<file path="src/rtl/uart_reg_bridge_if.sv">
// Signal bundle between the UART byte-stream bridge and its environment:
// rx byte sink, tx byte source and the 8-bit ack-handshake register bus.
interface uart_reg_bridge_if;
    logic       in_ready;
    logic       in_valid;
    logic [7:0] in_data;
    logic [1:0] in_error;

    logic       out_ready;
    logic       out_valid;
    logic [7:0] out_data;

    logic [7:0] bus_address;
    logic       bus_write;
    logic [7:0] bus_writedata;
    logic       bus_read;
    logic [7:0] bus_readdata;
    logic       bus_ack;

    // Bridge side
    modport master (
        output in_ready,
        input  in_valid, in_data, in_error,
        input  out_ready,
        output out_valid, out_data,
        output bus_address, bus_write, bus_writedata, bus_read,
        input  bus_readdata, bus_ack
    );

    // Environment side (rx phy, tx phy, register slave)
    modport slave (
        input  in_ready,
        output in_valid, in_data, in_error,
        output out_ready,
        input  out_valid, out_data,
        input  bus_address, bus_write, bus_writedata, bus_read,
        output bus_readdata, bus_ack
    );
endinterface

</file>
<file path="src/rtl/uart_reg_bridge.sv">
// Decodes 'W' addr data / 'R' addr host frames into single register bus
// cycles and returns exactly one response byte per finished or aborted frame.
module uart_reg_bridge #(
    parameter int unsigned TIMEOUT_CYCLES = 10000,
    parameter logic [7:0]  ACK_CODE       = 8'h06,
    parameter logic [7:0]  NAK_CODE       = 8'h15
) (
    input  logic              clk,
    input  logic              reset,
    uart_reg_bridge_if.master bif
);
    typedef enum logic [2:0] {IDLE, ADDR, DATA, BUSWR, BUSRD, RESP} state_t;

    localparam logic [7:0]  CMD_WRITE    = 8'h57;
    localparam logic [7:0]  CMD_READ     = 8'h52;
    localparam logic [15:0] TIMEOUT_LOAD = 16'(TIMEOUT_CYCLES);
    localparam bit          TIMEOUT_EN   = (TIMEOUT_CYCLES != 0);

    state_t      state_reg;
    logic        wr_reg;
    logic [15:0] cnt_reg;
    logic        out_valid_reg;
    logic [7:0]  out_data_reg;
    logic        bus_write_reg;
    logic        bus_read_reg;
    logic [7:0]  bus_address_reg;
    logic [7:0]  bus_writedata_reg;

    logic accept;
    logic in_err;

    assign bif.in_ready = (state_reg == IDLE) || (state_reg == ADDR) || (state_reg == DATA);
    assign accept       = bif.in_valid && bif.in_ready;
    assign in_err       = |bif.in_error;

    assign bif.out_valid     = out_valid_reg;
    assign bif.out_data      = out_data_reg;
    assign bif.bus_write     = bus_write_reg;
    assign bif.bus_read      = bus_read_reg;
    assign bif.bus_address   = bus_address_reg;
    assign bif.bus_writedata = bus_writedata_reg;

    always_ff @(posedge clk or posedge reset) begin
        if (reset) begin
            state_reg         <= IDLE;
            wr_reg            <= 1'b0;
            cnt_reg           <= '0;
            out_valid_reg     <= 1'b0;
            out_data_reg      <= '0;
            bus_write_reg     <= 1'b0;
            bus_read_reg      <= 1'b0;
            bus_address_reg   <= '0;
            bus_writedata_reg <= '0;
        end else begin
            case (state_reg)
                IDLE: begin
                    if (accept) begin
                        cnt_reg <= TIMEOUT_LOAD;
                        // A flagged byte is rejected before it is decoded
                        if (in_err) begin
                            state_reg     <= RESP;
                            out_valid_reg <= 1'b1;
                            out_data_reg  <= NAK_CODE;
                        end else if (bif.in_data == CMD_WRITE) begin
                            wr_reg    <= 1'b1;
                            state_reg <= ADDR;
                        end else if (bif.in_data == CMD_READ) begin
                            wr_reg    <= 1'b0;
                            state_reg <= ADDR;
                        end else begin
                            state_reg     <= RESP;
                            out_valid_reg <= 1'b1;
                            out_data_reg  <= NAK_CODE;
                        end
                    end
                end

                ADDR: begin
                    if (accept) begin
                        cnt_reg <= TIMEOUT_LOAD;
                        if (in_err) begin
                            state_reg     <= RESP;
                            out_valid_reg <= 1'b1;
                            out_data_reg  <= NAK_CODE;
                        end else begin
                            bus_address_reg <= bif.in_data;
                            if (wr_reg) begin
                                state_reg <= DATA;
                            end else begin
                                state_reg    <= BUSRD;
                                bus_read_reg <= 1'b1;
                            end
                        end
                    end else if (TIMEOUT_EN) begin
                        // Host went quiet mid-frame: drop it without answering
                        if (cnt_reg <= 16'd1) begin
                            state_reg <= IDLE;
                            cnt_reg   <= '0;
                        end else begin
                            cnt_reg <= cnt_reg - 16'd1;
                        end
                    end
                end

                DATA: begin
                    if (accept) begin
                        cnt_reg <= TIMEOUT_LOAD;
                        if (in_err) begin
                            state_reg     <= RESP;
                            out_valid_reg <= 1'b1;
                            out_data_reg  <= NAK_CODE;
                        end else begin
                            bus_writedata_reg <= bif.in_data;
                            state_reg         <= BUSWR;
                            bus_write_reg     <= 1'b1;
                        end
                    end else if (TIMEOUT_EN) begin
                        if (cnt_reg <= 16'd1) begin
                            state_reg <= IDLE;
                            cnt_reg   <= '0;
                        end else begin
                            cnt_reg <= cnt_reg - 16'd1;
                        end
                    end
                end

                BUSWR, BUSRD: begin
                    // An ack in the final counted cycle still wins over the timeout
                    if (bif.bus_ack) begin
                        bus_write_reg <= 1'b0;
                        bus_read_reg  <= 1'b0;
                        state_reg     <= RESP;
                        out_valid_reg <= 1'b1;
                        out_data_reg  <= (state_reg == BUSWR) ? ACK_CODE : bif.bus_readdata;
                    end else if (TIMEOUT_EN) begin
                        if (cnt_reg <= 16'd1) begin
                            bus_write_reg <= 1'b0;
                            bus_read_reg  <= 1'b0;
                            cnt_reg       <= '0;
                            state_reg     <= RESP;
                            out_valid_reg <= 1'b1;
                            out_data_reg  <= NAK_CODE;
                        end else begin
                            cnt_reg <= cnt_reg - 16'd1;
                        end
                    end
                end

                RESP: begin
                    if (bif.out_ready) begin
                        out_valid_reg <= 1'b0;
                        state_reg     <= IDLE;
                    end
                end

                default: state_reg <= IDLE;
            endcase
        end
    end
endmodule

</file>
<file path="src/flat_wrapper.sv">
// flat-port wrapper written by rule: the top's interface ports become plain ports
module uart_reg_bridge_flat 
#(
    parameter int unsigned TIMEOUT_CYCLES = 10000,
    parameter logic [7:0]  ACK_CODE       = 8'h06,
    parameter logic [7:0]  NAK_CODE       = 8'h15
)
  (clk, reset, bif_in_ready, bif_in_valid, bif_in_data, bif_in_error, bif_out_ready, bif_out_valid, bif_out_data, bif_bus_address, bif_bus_write, bif_bus_writedata, bif_bus_read, bif_bus_readdata, bif_bus_ack);
  uart_reg_bridge_if bif_i ();
  input  logic clk;
  input  logic reset;
  output wire logic [$bits(bif_i.in_ready)-1:0] bif_in_ready;
  input wire logic [$bits(bif_i.in_valid)-1:0] bif_in_valid;
  input wire logic [$bits(bif_i.in_data)-1:0] bif_in_data;
  input wire logic [$bits(bif_i.in_error)-1:0] bif_in_error;
  input wire logic [$bits(bif_i.out_ready)-1:0] bif_out_ready;
  output wire logic [$bits(bif_i.out_valid)-1:0] bif_out_valid;
  output wire logic [$bits(bif_i.out_data)-1:0] bif_out_data;
  output wire logic [$bits(bif_i.bus_address)-1:0] bif_bus_address;
  output wire logic [$bits(bif_i.bus_write)-1:0] bif_bus_write;
  output wire logic [$bits(bif_i.bus_writedata)-1:0] bif_bus_writedata;
  output wire logic [$bits(bif_i.bus_read)-1:0] bif_bus_read;
  input wire logic [$bits(bif_i.bus_readdata)-1:0] bif_bus_readdata;
  input wire logic [$bits(bif_i.bus_ack)-1:0] bif_bus_ack;
  assign bif_in_ready = bif_i.in_ready;
  assign bif_i.in_valid = bif_in_valid;
  assign bif_i.in_data = bif_in_data;
  assign bif_i.in_error = bif_in_error;
  assign bif_i.out_ready = bif_out_ready;
  assign bif_out_valid = bif_i.out_valid;
  assign bif_out_data = bif_i.out_data;
  assign bif_bus_address = bif_i.bus_address;
  assign bif_bus_write = bif_i.bus_write;
  assign bif_bus_writedata = bif_i.bus_writedata;
  assign bif_bus_read = bif_i.bus_read;
  assign bif_i.bus_readdata = bif_bus_readdata;
  assign bif_i.bus_ack = bif_bus_ack;
  uart_reg_bridge #(.TIMEOUT_CYCLES(TIMEOUT_CYCLES), .ACK_CODE(ACK_CODE), .NAK_CODE(NAK_CODE)) u_core (.clk(clk), .reset(reset), .bif(bif_i));
endmodule
</file>
<file path="config.mk">
export PLATFORM = ihp-sg13g2
export DESIGN_NAME = uart_reg_bridge_flat
export DESIGN_NICKNAME = d
export VERILOG_FILES = /design/src/rtl/uart_reg_bridge_if.sv /design/src/rtl/uart_reg_bridge.sv /design/src/flat_wrapper.sv
export SDC_FILE = /design/constraint.sdc
export NUM_CORES = 1
export LEC_CHECK = 0
export BUFFER_PORTS_ARGS = -buffer_cell sg13g2_buf_2
export CAP_MARGIN = 20
export CORE_MARGIN = 24
export CORE_UTILIZATION = 35
export CTS_CLUSTER_SIZE = 6
export DETAILED_ROUTE_END_ITERATION = 6
export MAX_ROUTING_LAYER = Metal4
export PLACE_DENSITY = 0.58
export SLEW_MARGIN = 0
export SYNTH_ARGS = -nofsm -noshare
export SYNTH_HDL_FRONTEND = slang
export SYNTH_SLANG_ARGS = --single-unit
export TNS_END_PERCENT = 50
</file>
<file path="constraint.sdc">
create_clock -name clk -period 1.6 [get_ports clk]
set_input_delay 0 -clock clk [delete_from_list [all_inputs] [get_ports clk]]
set_output_delay 0 -clock clk [all_outputs]
set_load 0.01 [all_outputs]
</file>
* After elaboration in Yosys (flattened, before gate mapping)
Cells that the tools add are included.
W data, S select, Z words.
** Storage, ports and cells
- Output and inout port bits :: 28
- Word-level logic and storage cells :: 103
- Bits in registers :: 47
** Operators by class
- Equality and inequality tests :: 20
- Reduce and logical (&&, ||, !) cells :: 21
- Bitwise gates (word level) :: 1
- Add/sub/neg operators :: 1
- Magnitude comparators :: 1
- Muxes and demuxes :: 50
** Operator list (count)
- $mux W8 :: 9
- $mux W16 :: 4
- $pmux W16 S3 :: 1
- $mux W3 :: 13
- $pmux W8 S3 :: 1
- $mux W1 :: 18
- $eq A8 B7 Y1 const B :: 2
- $le A16 B1 Y1 const B :: 1
- $sub A16 B1 Y16 const B :: 1
- $pmux W3 S5 :: 1
- $reduce_and A3 Y1 :: 4
- $ne A2 B1 Y1 const B :: 5
- $ne A2 B2 Y1 const B :: 5
- $ne A3 B2 Y1 const B :: 3
- $reduce_and A4 Y1 :: 2
- $reduce_and A8 Y1 :: 1
- $reduce_and A7 Y1 :: 1
- $eq A3 B2 Y1 const B :: 2
- $eq A3 B3 Y1 const B :: 2
- $reduce_bool A2 Y1 :: 3
- $reduce_or A2 Y1 :: 3
- $reduce_and A5 Y1 :: 1
- $pmux W1 S2 :: 2
- $pmux W1 S4 :: 1
- other kinds (7) :: 8

* Longest topological paths before layout
Gate-level depths: netlist (run 1).
- Word-level depth :: 6
- Gate-level depth with buffers :: 7
- Gate-level depth less buffers :: 5

* Least setup slack after synthesis (run 1)
OpenSTA, ideal clock, no wires.
- Path type :: register to register
- Start :: reg u_core.state_reg[0]
- End :: reg u_core.cnt_reg[12]
- Arrival :: 0.992 ns
- Path buffers :: 2
- Period minus slack after synthesis :: 1.120 ns
- Setup slack :: 0.480 ns
- Required time :: 1.472 ns
- Stages on the path, launching flop included :: 7
- Cell sequence :: dfrbpq_1 -> buf_8 -> a21o_1 -> a221oi_1 -> buf_8 -> nand4_1 -> o21ai_1
** Between the ends
- Longest elaborated chain between the ends :: 6
- Elaborated cells on any way between the ends :: 16
- Those cells by class :: 6 x eq/ne; 2 x mux; 8 x reduce/logical
** RTL lines
- start, declared :: RTL line uart_reg_bridge.sv:19 : state_t state_reg;
- start signal, assigned :: RTL line uart_reg_bridge.sv:45 : state_reg <= IDLE;
- start signal, assigned :: RTL line uart_reg_bridge.sv:61 : state_reg <= RESP;
- start signal, assigned :: RTL line uart_reg_bridge.sv:66 : state_reg <= ADDR;
- $eq A3 B1 Y1 or $logic_not A3 Y1 (tied branches) :: RTL line uart_reg_bridge.sv:32, uart_reg_bridge.sv:55
- $logic_or A1 B1 Y1 (2 in series) :: RTL line uart_reg_bridge.sv:32 : assign bif.in_ready = (state_reg == IDLE) || (state_reg == ADDR) || (state_reg == DATA);
- $logic_and A1 B1 Y1 :: RTL line uart_reg_bridge.sv:33 : assign accept = bif.in_valid && bif.in_ready;
- $mux W16 or $ne A2 B1 Y1 (tied branches)
- $pmux W16 S3 or $reduce_and A3 Y1 (tied branches)
- end signal, assigned :: RTL line uart_reg_bridge.sv:100 : cnt_reg <= cnt_reg - 16'd1;
- end signal, assigned :: RTL line uart_reg_bridge.sv:122 : cnt_reg <= cnt_reg - 16'd1;
- end signal, assigned :: RTL line uart_reg_bridge.sv:144 : cnt_reg <= cnt_reg - 16'd1;
- end, declared :: RTL line uart_reg_bridge.sv:21 : logic [15:0] cnt_reg;
Several ways; a longest one is shown, not always the timed one.
A chain may end at the register's enable or synchronous reset.

* Worst setup path after layout (run 1)
- Start :: reg u_core.state_reg[1]
- End :: reg u_core.wr_reg
** Between the ends
- Longest elaborated chain between the ends :: 5
- Elaborated cells on any way between the ends :: 7
- Those cells by class :: 2 x eq/ne; 5 x reduce/logical
** RTL lines
- $eq A3 B1 Y1 or $logic_not A3 Y1 (tied branches) :: RTL line uart_reg_bridge.sv:32, uart_reg_bridge.sv:55
- $logic_or A1 B1 Y1 (2 in series) :: RTL line uart_reg_bridge.sv:32
- $logic_and A1 B1 Y1 :: RTL line uart_reg_bridge.sv:33
- $reduce_and A4 Y1 (no line) (*)
- end signal, assigned :: RTL line uart_reg_bridge.sv:46 : wr_reg <= 1'b0;
- end signal, assigned :: RTL line uart_reg_bridge.sv:65 : wr_reg <= 1'b1;
- end signal, assigned :: RTL line uart_reg_bridge.sv:68 : wr_reg <= 1'b0;
- end, declared :: RTL line uart_reg_bridge.sv:20 : logic wr_reg;
Mark *: on every way between the ends. The rest lies on a longest branch, timed or not.

==> metrics.cfg, run 1 <==
[outcome]
outcome=complete, no violations

[floorplanning]
die_height_um=164.1
die_w_um=164.1
start_util=0.3595
core_area_um2=13120
num_tap_cells=0
dieArea_um2=26920
ios=51
core.rowCount=30

[clock_tree]
hold_buffers=10
postCtsSetupBuffers=0
clockBufferDepth=2
cts_made_buffers=9
cts.htree.levels=3
clk_pin_slew_ns=0.05
clockRootBuffer=buf_4
cts.sinks=47
cts_tree=built
ctsResizeCount=0
clkLatencyLatePin_ns=0.24

[route]
drt_wl_total_mm=9.869
top_layer_used=Metal4
metal3_length_mm=4.779
drc_errors=0
routed_via_density=6.154
vias=2271
drt_iter0_markers=142
metal4_length_um=109
detail-route-antenna-nets=0
wl_metal2_mm=4.980
first_pass_iters=4
routedWlPerCell_um=26.75

[yosys]
synth_comb_area_leader=simple AND/OR/NAND/NOR gates
synth_xor_xnor_area_share=0.003078
synthesis.area_um2=4716
synth_simple_gate_area_frac=0.2159
synth-compound-area-share=0.1627
ys_warn_count=1
ys_seq_elements=47
syn-num-nets=309
synth.avg_cell_area_um2=16.49
synth_cells=286
ys_types=30
ys_seq_area_frac=0.4883
muxShareOfSynthArea=0.06926

[critical_path]
crit_start=u_core.state_reg[1]$_DFFE_PP0P_
r2r-start=u_core.state_reg[1]$_DFFE_PP0P_
crit_end=u_core.wr_reg$_DFFE_PP0P_
startpoint_type=register
rrSetupSlack_ns=0.13
r2r-end=u_core.wr_reg$_DFFE_PP0P_
rr_worst_depth=6
crit_required_ns=1.72
cp.arrival_ns=1.59
critical_path_class=register to register
end_kind=register
critPathMaxFanout=8

[finish]
areaGrowthSynthToFinish_pct=17.01
nNetsFinal=393
layout_common_cells=buf_2, dfrbpq_1, o21ai_1
antenna-diode-count=0
largest_reg_flops=16
drive_gt1_frac=0.1924
layout_commonest_cell=buf_2
finalInstanceArea_um2=5518
layout.cells.non_filler=369

[sta]
worst_slack_ns=0.1323
skew_ns=0.008600
tns_ns=0
relSlewSlack=0.8832
period_needed_ns=1.468
slew_viol_final=0
finalHoldViolCount=0
setup_viol=0
clock.fmax_mhz=681.3
final.period_utilization=0.9173
fanout_violations=0
worst_pin_slew_ns=0.2928
rsz0062_at_grt=no

[job]
cap_violations=0

[global_routing]
grt_max_degree=9
grt_usage=0.07089
first_global_vias=2485
grt_pass1_wl_mm=15.52
overflow=0
antenna_found_initial=0

[placement]
dp_slack_ns=0.2118
place.gp.congestion=0.6174
dp.cells=349
port_buffers=50
placed_area_um2=5218
hpwl_mm=7.739

[power_and_ir_drop]
peakVddDrop_uv=9162
p_per_area_nw_per_um2=749.0
total_leakage_power_nw=496.1

[worst_hold_path]
min_path_type=input pin to register

## per-layer routing
| layer | vias up | track usage |
|---|---|---|
| Metal2 | 1036 | 0.1206 |
| Metal4 | 0 | 0 |
| Metal1 | 1209 | - |
| Metal3 | 26 | 0.08722 |
| Metal5 | - | - |
## how the worst min path moves through the flow
stage | from | to | slack [ns] | depth (start not counted)
detailed placement | bif_in_data[4] | u_core.bif.bus_address[4]$_DFFE_PP0P_ | 0.21 | 2
floorplan | bif_in_data[6] | u_core.bif.bus_writedata[6]$_DFFE_PP0P_ | 0.13 | 1
finish | bif_bus_readdata[3] | u_core.bif.out_data[3]$_DFFE_PP0P_ | 0.02 | 3
global placement | bif_in_data[5] | u_core.bif.bus_address[5]$_DFFE_PP0P_ | 0.21 | 2
global route | bif_bus_readdata[7] | u_core.bif.out_data[7]$_DFFE_PP0P_ | 0.004 | 3
CTS | bif_bus_readdata[3] | u_core.bif.out_data[3]$_DFFE_PP0P_ | 0.01 | 3
## through the flow
| stage | hold WS (ns) | util | power, mW |
|---|---|---|---|
| after floorplan | 0.1313 | - | 3.245 |
| after global placement | 0.2118 | 0.3978 | 3.654 |
| after CTS | 0.01445 | 0.4206 | 4.164 |
| final | 0.02268 | 0.4206 | 4.132 |
| after detailed placement | 0.2130 | 0.3978 | 3.666 |
| after global routing | 0.004085 | 0.4206 | 4.405 |
## cells in the mapped netlist
| master | n | area share |
|---|---|---|
| and4_1 | 2 | 0.0062 |
| nand3b_1 | 2 | 0.0054 |
| or2_1 | 4 | 0.0077 |
| a21oi_2 | 3 | 0.0092 |
| nor2_1 | 13 | 0.020 |
| nand2b_1 | 6 | 0.012 |
| a22oi_1 | 3 | 0.0069 |
| nand3_1 | 11 | 0.021 |
| and3_1 | 3 | 0.0081 |
| nor2b_1 | 11 | 0.021 |
| buf_2 | 5 | 0.0096 |
| inv_1 | 21 | 0.024 |
| and2_1 | 9 | 0.017 |
| buf_1 | 5 | 0.0077 |
| nand4_1 | 5 | 0.012 |
| nor4_2 | 3 | 0.014 |
| buf_4 | 3 | 0.0092 |
| nand2_2 | 2 | 0.0046 |
| xnor2_1 | 1 | 0.0031 |
| a21o_1 | 7 | 0.019 |
| nand2_1 | 26 | 0.040 |
| or4_1 | 1 | 0.0031 |
| dfrbpq_1 | 47 | 0.49 |
| a221oi_1 | 9 | 0.028 |
| mux2_1 | 18 | 0.069 |
| nor4_1 | 3 | 0.0069 |
| o21ai_1 | 34 | 0.065 |
| buf_8 | 2 | 0.010 |
| nor3_1 | 9 | 0.017 |
| a21oi_1 | 18 | 0.035 |
## report_power, final
group	internal, mW	switching, mW	total (mW)
clock network	0.209	0.275	0.484
registers	2.08	0.187	2.27
logic	0.619	0.763	1.38
## worst max-delay path, cell delays in order (launching register included)
cell and delay [ns]:
dfrbpq_1 0.25, nor2_1 0.16, and4_1 0.23, nor2b_1 0.16
a21oi_1 0.10, o21ai_1 0.08, dlygate4sd3_1 0.38
## final cells by class
type	instances	area, um^2
multi-input cells	203	2126
clock inverters	1	5.443
repair buffers	88	838.3
flip-flops and latches	47	2302
fillers	835	7601
inverters	21	114.3
clock buffers	9	130.6
## logic make-up (layout without fill, tap and decap cells)
logic type,Yosys count,count (layout)
AO/OA/AOI/OAI,74,74
XOR/XNOR,1,1
buffers and inverters,36,119
flip-flops,47,47
multiplexers,18,18
AND/OR/NAND/NOR,110,110
Power figures use the tool's default switching activity.
==> run 2, diff against run 1 <==
--- a/config.mk
+++ b/config.mk
@@ -13,6 +13,7 @@
 export DETAILED_ROUTE_END_ITERATION = 6
 export MAX_ROUTING_LAYER = Metal4
 export PLACE_DENSITY = 0.58
+export RECOVER_POWER = 25
 export SLEW_MARGIN = 0
 export SYNTH_ARGS = -nofsm -noshare
 export SYNTH_HDL_FRONTEND = slang
==> metrics.cfg, run 2 (synthesized netlist as in run 1, its figures left out) <==
[outcome]
outcome=complete, no violations

[floorplanning]
die_w_um=164.1  ; unchanged
start_util=0.3595  ; unchanged
num_tap_cells=0  ; unchanged
ios=51  ; unchanged
dieArea_um2=26920  ; unchanged
die_height_um=164.1  ; unchanged
core.rowCount=30  ; unchanged
core_area_um2=13120  ; unchanged

[job]
cap_violations=0  ; unchanged

[placement]
place.gp.congestion=0.6174  ; unchanged
port_buffers=50  ; unchanged
dp.cells=349  ; unchanged
hpwl_mm=7.739  ; unchanged

[route]
first_pass_iters=4  ; unchanged
detail-route-antenna-nets=0  ; unchanged
metal4_length_um=101  ; -7.3%
wl_metal2_mm=4.976  ; about the same
drt_wl_total_mm=9.864  ; about the same
routedWlPerCell_um=26.73  ; about the same
vias=2274  ; +0.13%
drc_errors=0  ; unchanged
routed_via_density=6.163  ; +0.13%
drt_iter0_markers=141  ; -0.70%
metal3_length_mm=4.786  ; +0.15%

[power_and_ir_drop]
comb_power_share=0.332  ; -0.002
p_per_area_nw_per_um2=748.5  ; about the same
p_int_mw=2.893  ; -0.52%
switching_share=0.2971  ; +0.0008973
peakVddDrop_uv=9091  ; -0.77%
p_total_mw=4.116  ; -0.39%
total_leakage_power_nw=497.6  ; +0.32%
p_sw_mw=1.223  ; about the same
seqPwrFrac=0.550  ; about the same
pwr-share-clk=0.118  ; about the same

[finish]
drive_gt1_frac=0.1653  ; -0.02710
multi_input_area_um2=2126  ; unchanged
antenna-diode-count=0  ; unchanged
layout.cells.non_filler=369  ; unchanged
nFillCells=830  ; -0.60%
layout_common_cells=dfrbpq_1, buf_2, o21ai_1, buf_1, nand2_1
areaGrowthSynthToFinish_pct=16.62
layout_commonest_cell=dfrbpq_1
regArea_um2=2302  ; unchanged
largest_reg_flops=16  ; unchanged
nNetsFinal=393  ; unchanged

[sta]
setup_viol=0  ; unchanged
tns_ns=0  ; unchanged
period_needed_ns=1.468  ; -0.0001000 ns
rsz0062_at_grt=no
worst_pin_slew_ns=0.2928  ; -0.00003171 ns
skew_ns=0.008872  ; +0.0002718 ns
final.period_utilization=0.9172  ; about the same
clock.fmax_mhz=681.4  ; about the same
finalHoldViolCount=0  ; unchanged
slew_viol_final=0  ; unchanged
fanout_violations=0  ; unchanged
relSlewSlack=0.8832  ; about the same

[critical_path]
cp.arrival_ns=1.59  ; about the same
startpoint_type=register
crit_required_ns=1.72  ; about the same
critPathMaxFanout=8  ; unchanged
end_kind=register
critical_path_class=register to register

[clock_tree]
postCtsSetupBuffers=0  ; unchanged
cts_tree=built
cts_made_buffers=9  ; unchanged
cts.sinks=47  ; unchanged
clockRootBuffer=buf_4
clkLatencyLatePin_ns=0.24  ; about the same
clk_pin_slew_ns=0.05  ; about the same
clockBufferDepth=2  ; unchanged
cts.htree.levels=3  ; unchanged

[global_routing]
first_global_vias=2485  ; unchanged
overflow=0  ; unchanged
grt_usage=0.07089  ; unchanged
grt_max_degree=9  ; unchanged
antenna_found_initial=0  ; unchanged
grt_pass1_wl_mm=15.52  ; unchanged

[worst_hold_path]
min_path_type=input pin to register

## run 2: cell types whose count changed in the layout (fill, tap and decap cells not counted)
cell and change:
buf_1 +10, buf_2 -10
## run 2: area by class of cell
class                      instances  area share
inverter                          21     0.02079
timing repair buffer              88      0.1491
multi-input combinational        203      0.3867
clock inverter                     1   0.0009898
clock buffer                       9     0.02375
sequential                        47      0.4187
## run 2: worst max-delay path, cell delays in order (launching register included)
cell and delay [ns]:
dfrbpq_1 0.25, nor2_1 0.16, and4_1 0.23, nor2b_1 0.16, a21oi_1 0.10, o21ai_1 0.08, dlygate4sd3_1 0.38
## run 2: per-layer routing
metal	part of all wire	global-route usage
Metal3	0.49	0.08722
Metal4	0.010	0
Metal2	0.50	0.1206
Metal5	0	-
## run 2: metrics by stage
stage | hold slack [ns] | area [um^2] | utilization | worst slack, ns
6_report | 0.02284 | 5499 | 0.4192 | 0.1324
2_1_floorplan | 0.1313 | 4716 | - | 0.4800
3_3_place_gp | 0.2118 | 5218 | 0.3978 | 0.2008
3_5_place_dp | 0.2130 | 5218 | 0.3978 | 0.2118
5_1_grt | 0.004085 | 5499 | 0.4192 | 0.01580
4_1_cts | 0.01445 | 5518 | 0.4206 | 0.1351
## run 2: power groups by stage
| stage | combinational [mW] | sequential [mW] | clock (mW) |
|---|---|---|---|
| 2_1_floorplan | 0.967 | 2.28 | 0 |
| 3_3_place_gp | 1.37 | 2.28 | 0 |
| 3_5_place_dp | 1.37 | 2.29 | 0 |
| 4_1_cts | 1.40 | 2.27 | 0.500 |
| 5_1_grt | 1.54 | 2.31 | 0.546 |
| 6_report | 1.37 | 2.26 | 0.484 |
## run 2: what timing repair did
action,in CTS,in global routing
endpoints found under the hold margin,18,0
hold buffers,10,0
gates resized for setup,0,0
## run 2: path summary, 6_finish.rpt
path | endpoint | from | slack (ns) | cells after the start
min in group asynchronous | u_core.bif.out_valid$_DFFE_PP0P_ | reset | 0.06 | 2
hold reg to reg | u_core.bif.bus_address[0]$_DFFE_PP0P_ | u_core.bif.bus_address[0]$_DFFE_PP0P_ | 0.29 | 2
setup / recovery | u_core.wr_reg$_DFFE_PP0P_ | u_core.state_reg[1]$_DFFE_PP0P_ | 0.13 | 6
hold / removal | u_core.bif.out_data[3]$_DFFE_PP0P_ | bif_bus_readdata[3] | 0.02 | 3
setup reg to reg | u_core.wr_reg$_DFFE_PP0P_ | u_core.state_reg[1]$_DFFE_PP0P_ | 0.13 | 6
max in group asynchronous | u_core.cnt_reg[14]$_DFFE_PP0P_ | reset | 1.01 | 4
==> run 3, diff against run 2 <==
==> constraint.sdc (replaced) <==
create_clock -name clk -period 1.6 [get_ports clk]
set_input_delay 0 -clock clk [delete_from_list [all_inputs] [get_ports clk]]
set_output_delay 0 -clock clk [all_outputs]
set_load 0.005 [all_outputs]
==> metrics.cfg, run 3 (synthesized netlist as in run 1, its figures left out) <==
[outcome]
outcome=complete, no violations

[critical_path]
critical_path_class=register to register
critPathMaxFanout=8  ; unchanged
startpoint_type=register
end_kind=register
crit_start=u_core.state_reg[1]$_DFFE_PP0P_
crit_required_ns=1.72  ; about the same
cp.arrival_ns=1.59  ; about the same
r2r-start=u_core.state_reg[1]$_DFFE_PP0P_

[floorplanning]
num_tap_cells=0  ; unchanged
ios=51  ; unchanged
die_height_um=164.1  ; unchanged
dieArea_um2=26920  ; unchanged
core.rowCount=30  ; unchanged
core_area_um2=13120  ; unchanged
start_util=0.3595  ; unchanged
die_w_um=164.1  ; unchanged

[clock_tree]
cts.htree.levels=3  ; unchanged
clockBufferDepth=2  ; unchanged
cts_made_buffers=9  ; unchanged
cts.sinks=47  ; unchanged
clk_pin_slew_ns=0.05  ; about the same
clockRootBuffer=buf_4
ctsResizeCount=0  ; unchanged
clkLatencyLatePin_ns=0.24  ; about the same
hold_buffers=10  ; unchanged
cts_tree=built
postCtsSetupBuffers=0  ; unchanged

[placement]
hpwl_mm=7.739  ; unchanged
place.gp.congestion=0.6174  ; unchanged
port_buffers=50  ; unchanged
dp_slack_ns=0.2118  ; unchanged

[finish]
layout_common_cells=dfrbpq_1, buf_2, buf_1
layout_commonest_cell=dfrbpq_1
areaGrowthSynthToFinish_pct=16.47
largest_reg_flops=16  ; unchanged
multi_input_area_um2=2126  ; unchanged
antenna-diode-count=0  ; unchanged
nNetsFinal=393  ; unchanged
drive_gt1_frac=0.1545  ; -0.01084
nFillCells=830  ; unchanged
regArea_um2=2302  ; unchanged

[sta]
skew_ns=0.008491  ; -0.0003811 ns
finalHoldViolCount=0  ; unchanged
slew_viol_final=0  ; unchanged
worst_pin_slew_ns=0.2956  ; +0.002842 ns
relSlewSlack=0.8821  ; -0.001134
period_needed_ns=1.471  ; +0.003742 ns
fanout_violations=0  ; unchanged
tns_ns=0  ; unchanged
setup_viol=0  ; unchanged
final.period_utilization=0.9196  ; +0.002339
clock.fmax_mhz=679.7  ; -0.25%
worst_slack_ns=0.1287  ; -0.003742 ns
rsz0062_at_grt=no

[route]
vias=2261  ; -0.57%
routedWlPerCell_um=26.72  ; about the same
drc_errors=0  ; unchanged
routed_via_density=6.127  ; -0.57%
detail-route-antenna-nets=0  ; unchanged
drt_iter0_markers=126  ; -11%
drt_wl_total_mm=9.860  ; about the same
first_pass_iters=5  ; +1

[global_routing]
grt_usage=0.07089  ; unchanged
first_global_vias=2485  ; unchanged
grt_max_degree=9  ; unchanged
grt_pass1_wl_mm=15.52  ; unchanged
antenna_found_initial=0  ; unchanged
overflow=0  ; unchanged

[worst_hold_path]
min_path_type=input pin to register
min_from=bif_bus_readdata[3]

[power_and_ir_drop]
p_per_area_nw_per_um2=741.0  ; -1.0%
peakVddDrop_uv=9066  ; -0.28%
total_leakage_power_nw=497.7  ; about the same

[job]
cap_violations=0  ; unchanged

-- run 3: cell types whose count changed in the layout (fill, tap and decap cells not counted) --
| cell | delta |
|---|---|
| buf_2 | -4 |
| buf_1 | +4 |
-- run 3: area by class of cell --
class	instances	area share
multi-input cells	203	0.3872
flip-flops and latches	47	0.4192
repair buffers	88	0.1480
clock buffers	9	0.02379
inverters	21	0.02081
clock inverters	1	0.0009911
-- run 3: path summary, 6_finish.rpt --
check,endpoint,slack (ns),cells past startpoint
min in group asynchronous,u_core.bif.out_valid$_DFFE_PP0P_,0.06,2
max reg2reg,u_core.wr_reg$_DFFE_PP0P_,0.13,6
max,u_core.wr_reg$_DFFE_PP0P_,0.13,6
min reg2reg,u_core.bif.bus_address[0]$_DFFE_PP0P_,0.29,2
max in group asynchronous,u_core.cnt_reg[3]$_DFFE_PP0P_,1.00,4
min,u_core.bif.out_data[3]$_DFFE_PP0P_,0.02,3
-- run 3: per-layer routing --
| layer | wire (um) | vias to the layer above | track usage |
|---|---|---|---|
| Metal4 | 118 | 0 | 0 |
| Metal2 | 4959 | 1030 | 0.1206 |
| Metal3 | 4782 | 20 | 0.08722 |
| Metal5 | 0 | - | - |
| Metal1 | - | 1211 | - |
-- run 3: critical path, cell delays in order, from the launching register on --
cell and delay (ns):
dfrbpq_1 0.25, nor2_1 0.16, and4_1 0.23, nor2b_1 0.16
a21oi_1 0.10, o21ai_1 0.08, dlygate4sd3_1 0.38
-- run 3: where the power goes --
group | total (mW) | internal [mW] | switching, mW
logic | 1.32 | 0.598 | 0.723
clock network | 0.485 | 0.209 | 0.275
registers | 2.26 | 2.08 | 0.185
total | 4.07 | 2.89 | 1.18
-- run 3: stage by stage --
step           cells  power (mW)  area (um^2)    util  hold slack (ns)
2_1_floorplan    286       3.206         4716       -           0.1313
3_3_place_gp     349       3.614         5218  0.3978           0.2118
3_5_place_dp     349       3.626         5218  0.3978           0.2130
6_report         369       4.070         5492  0.4187          0.02186
5_1_grt          369       4.344         5492  0.4187         0.004085
4_1_cts          369       4.125         5518  0.4206          0.01445
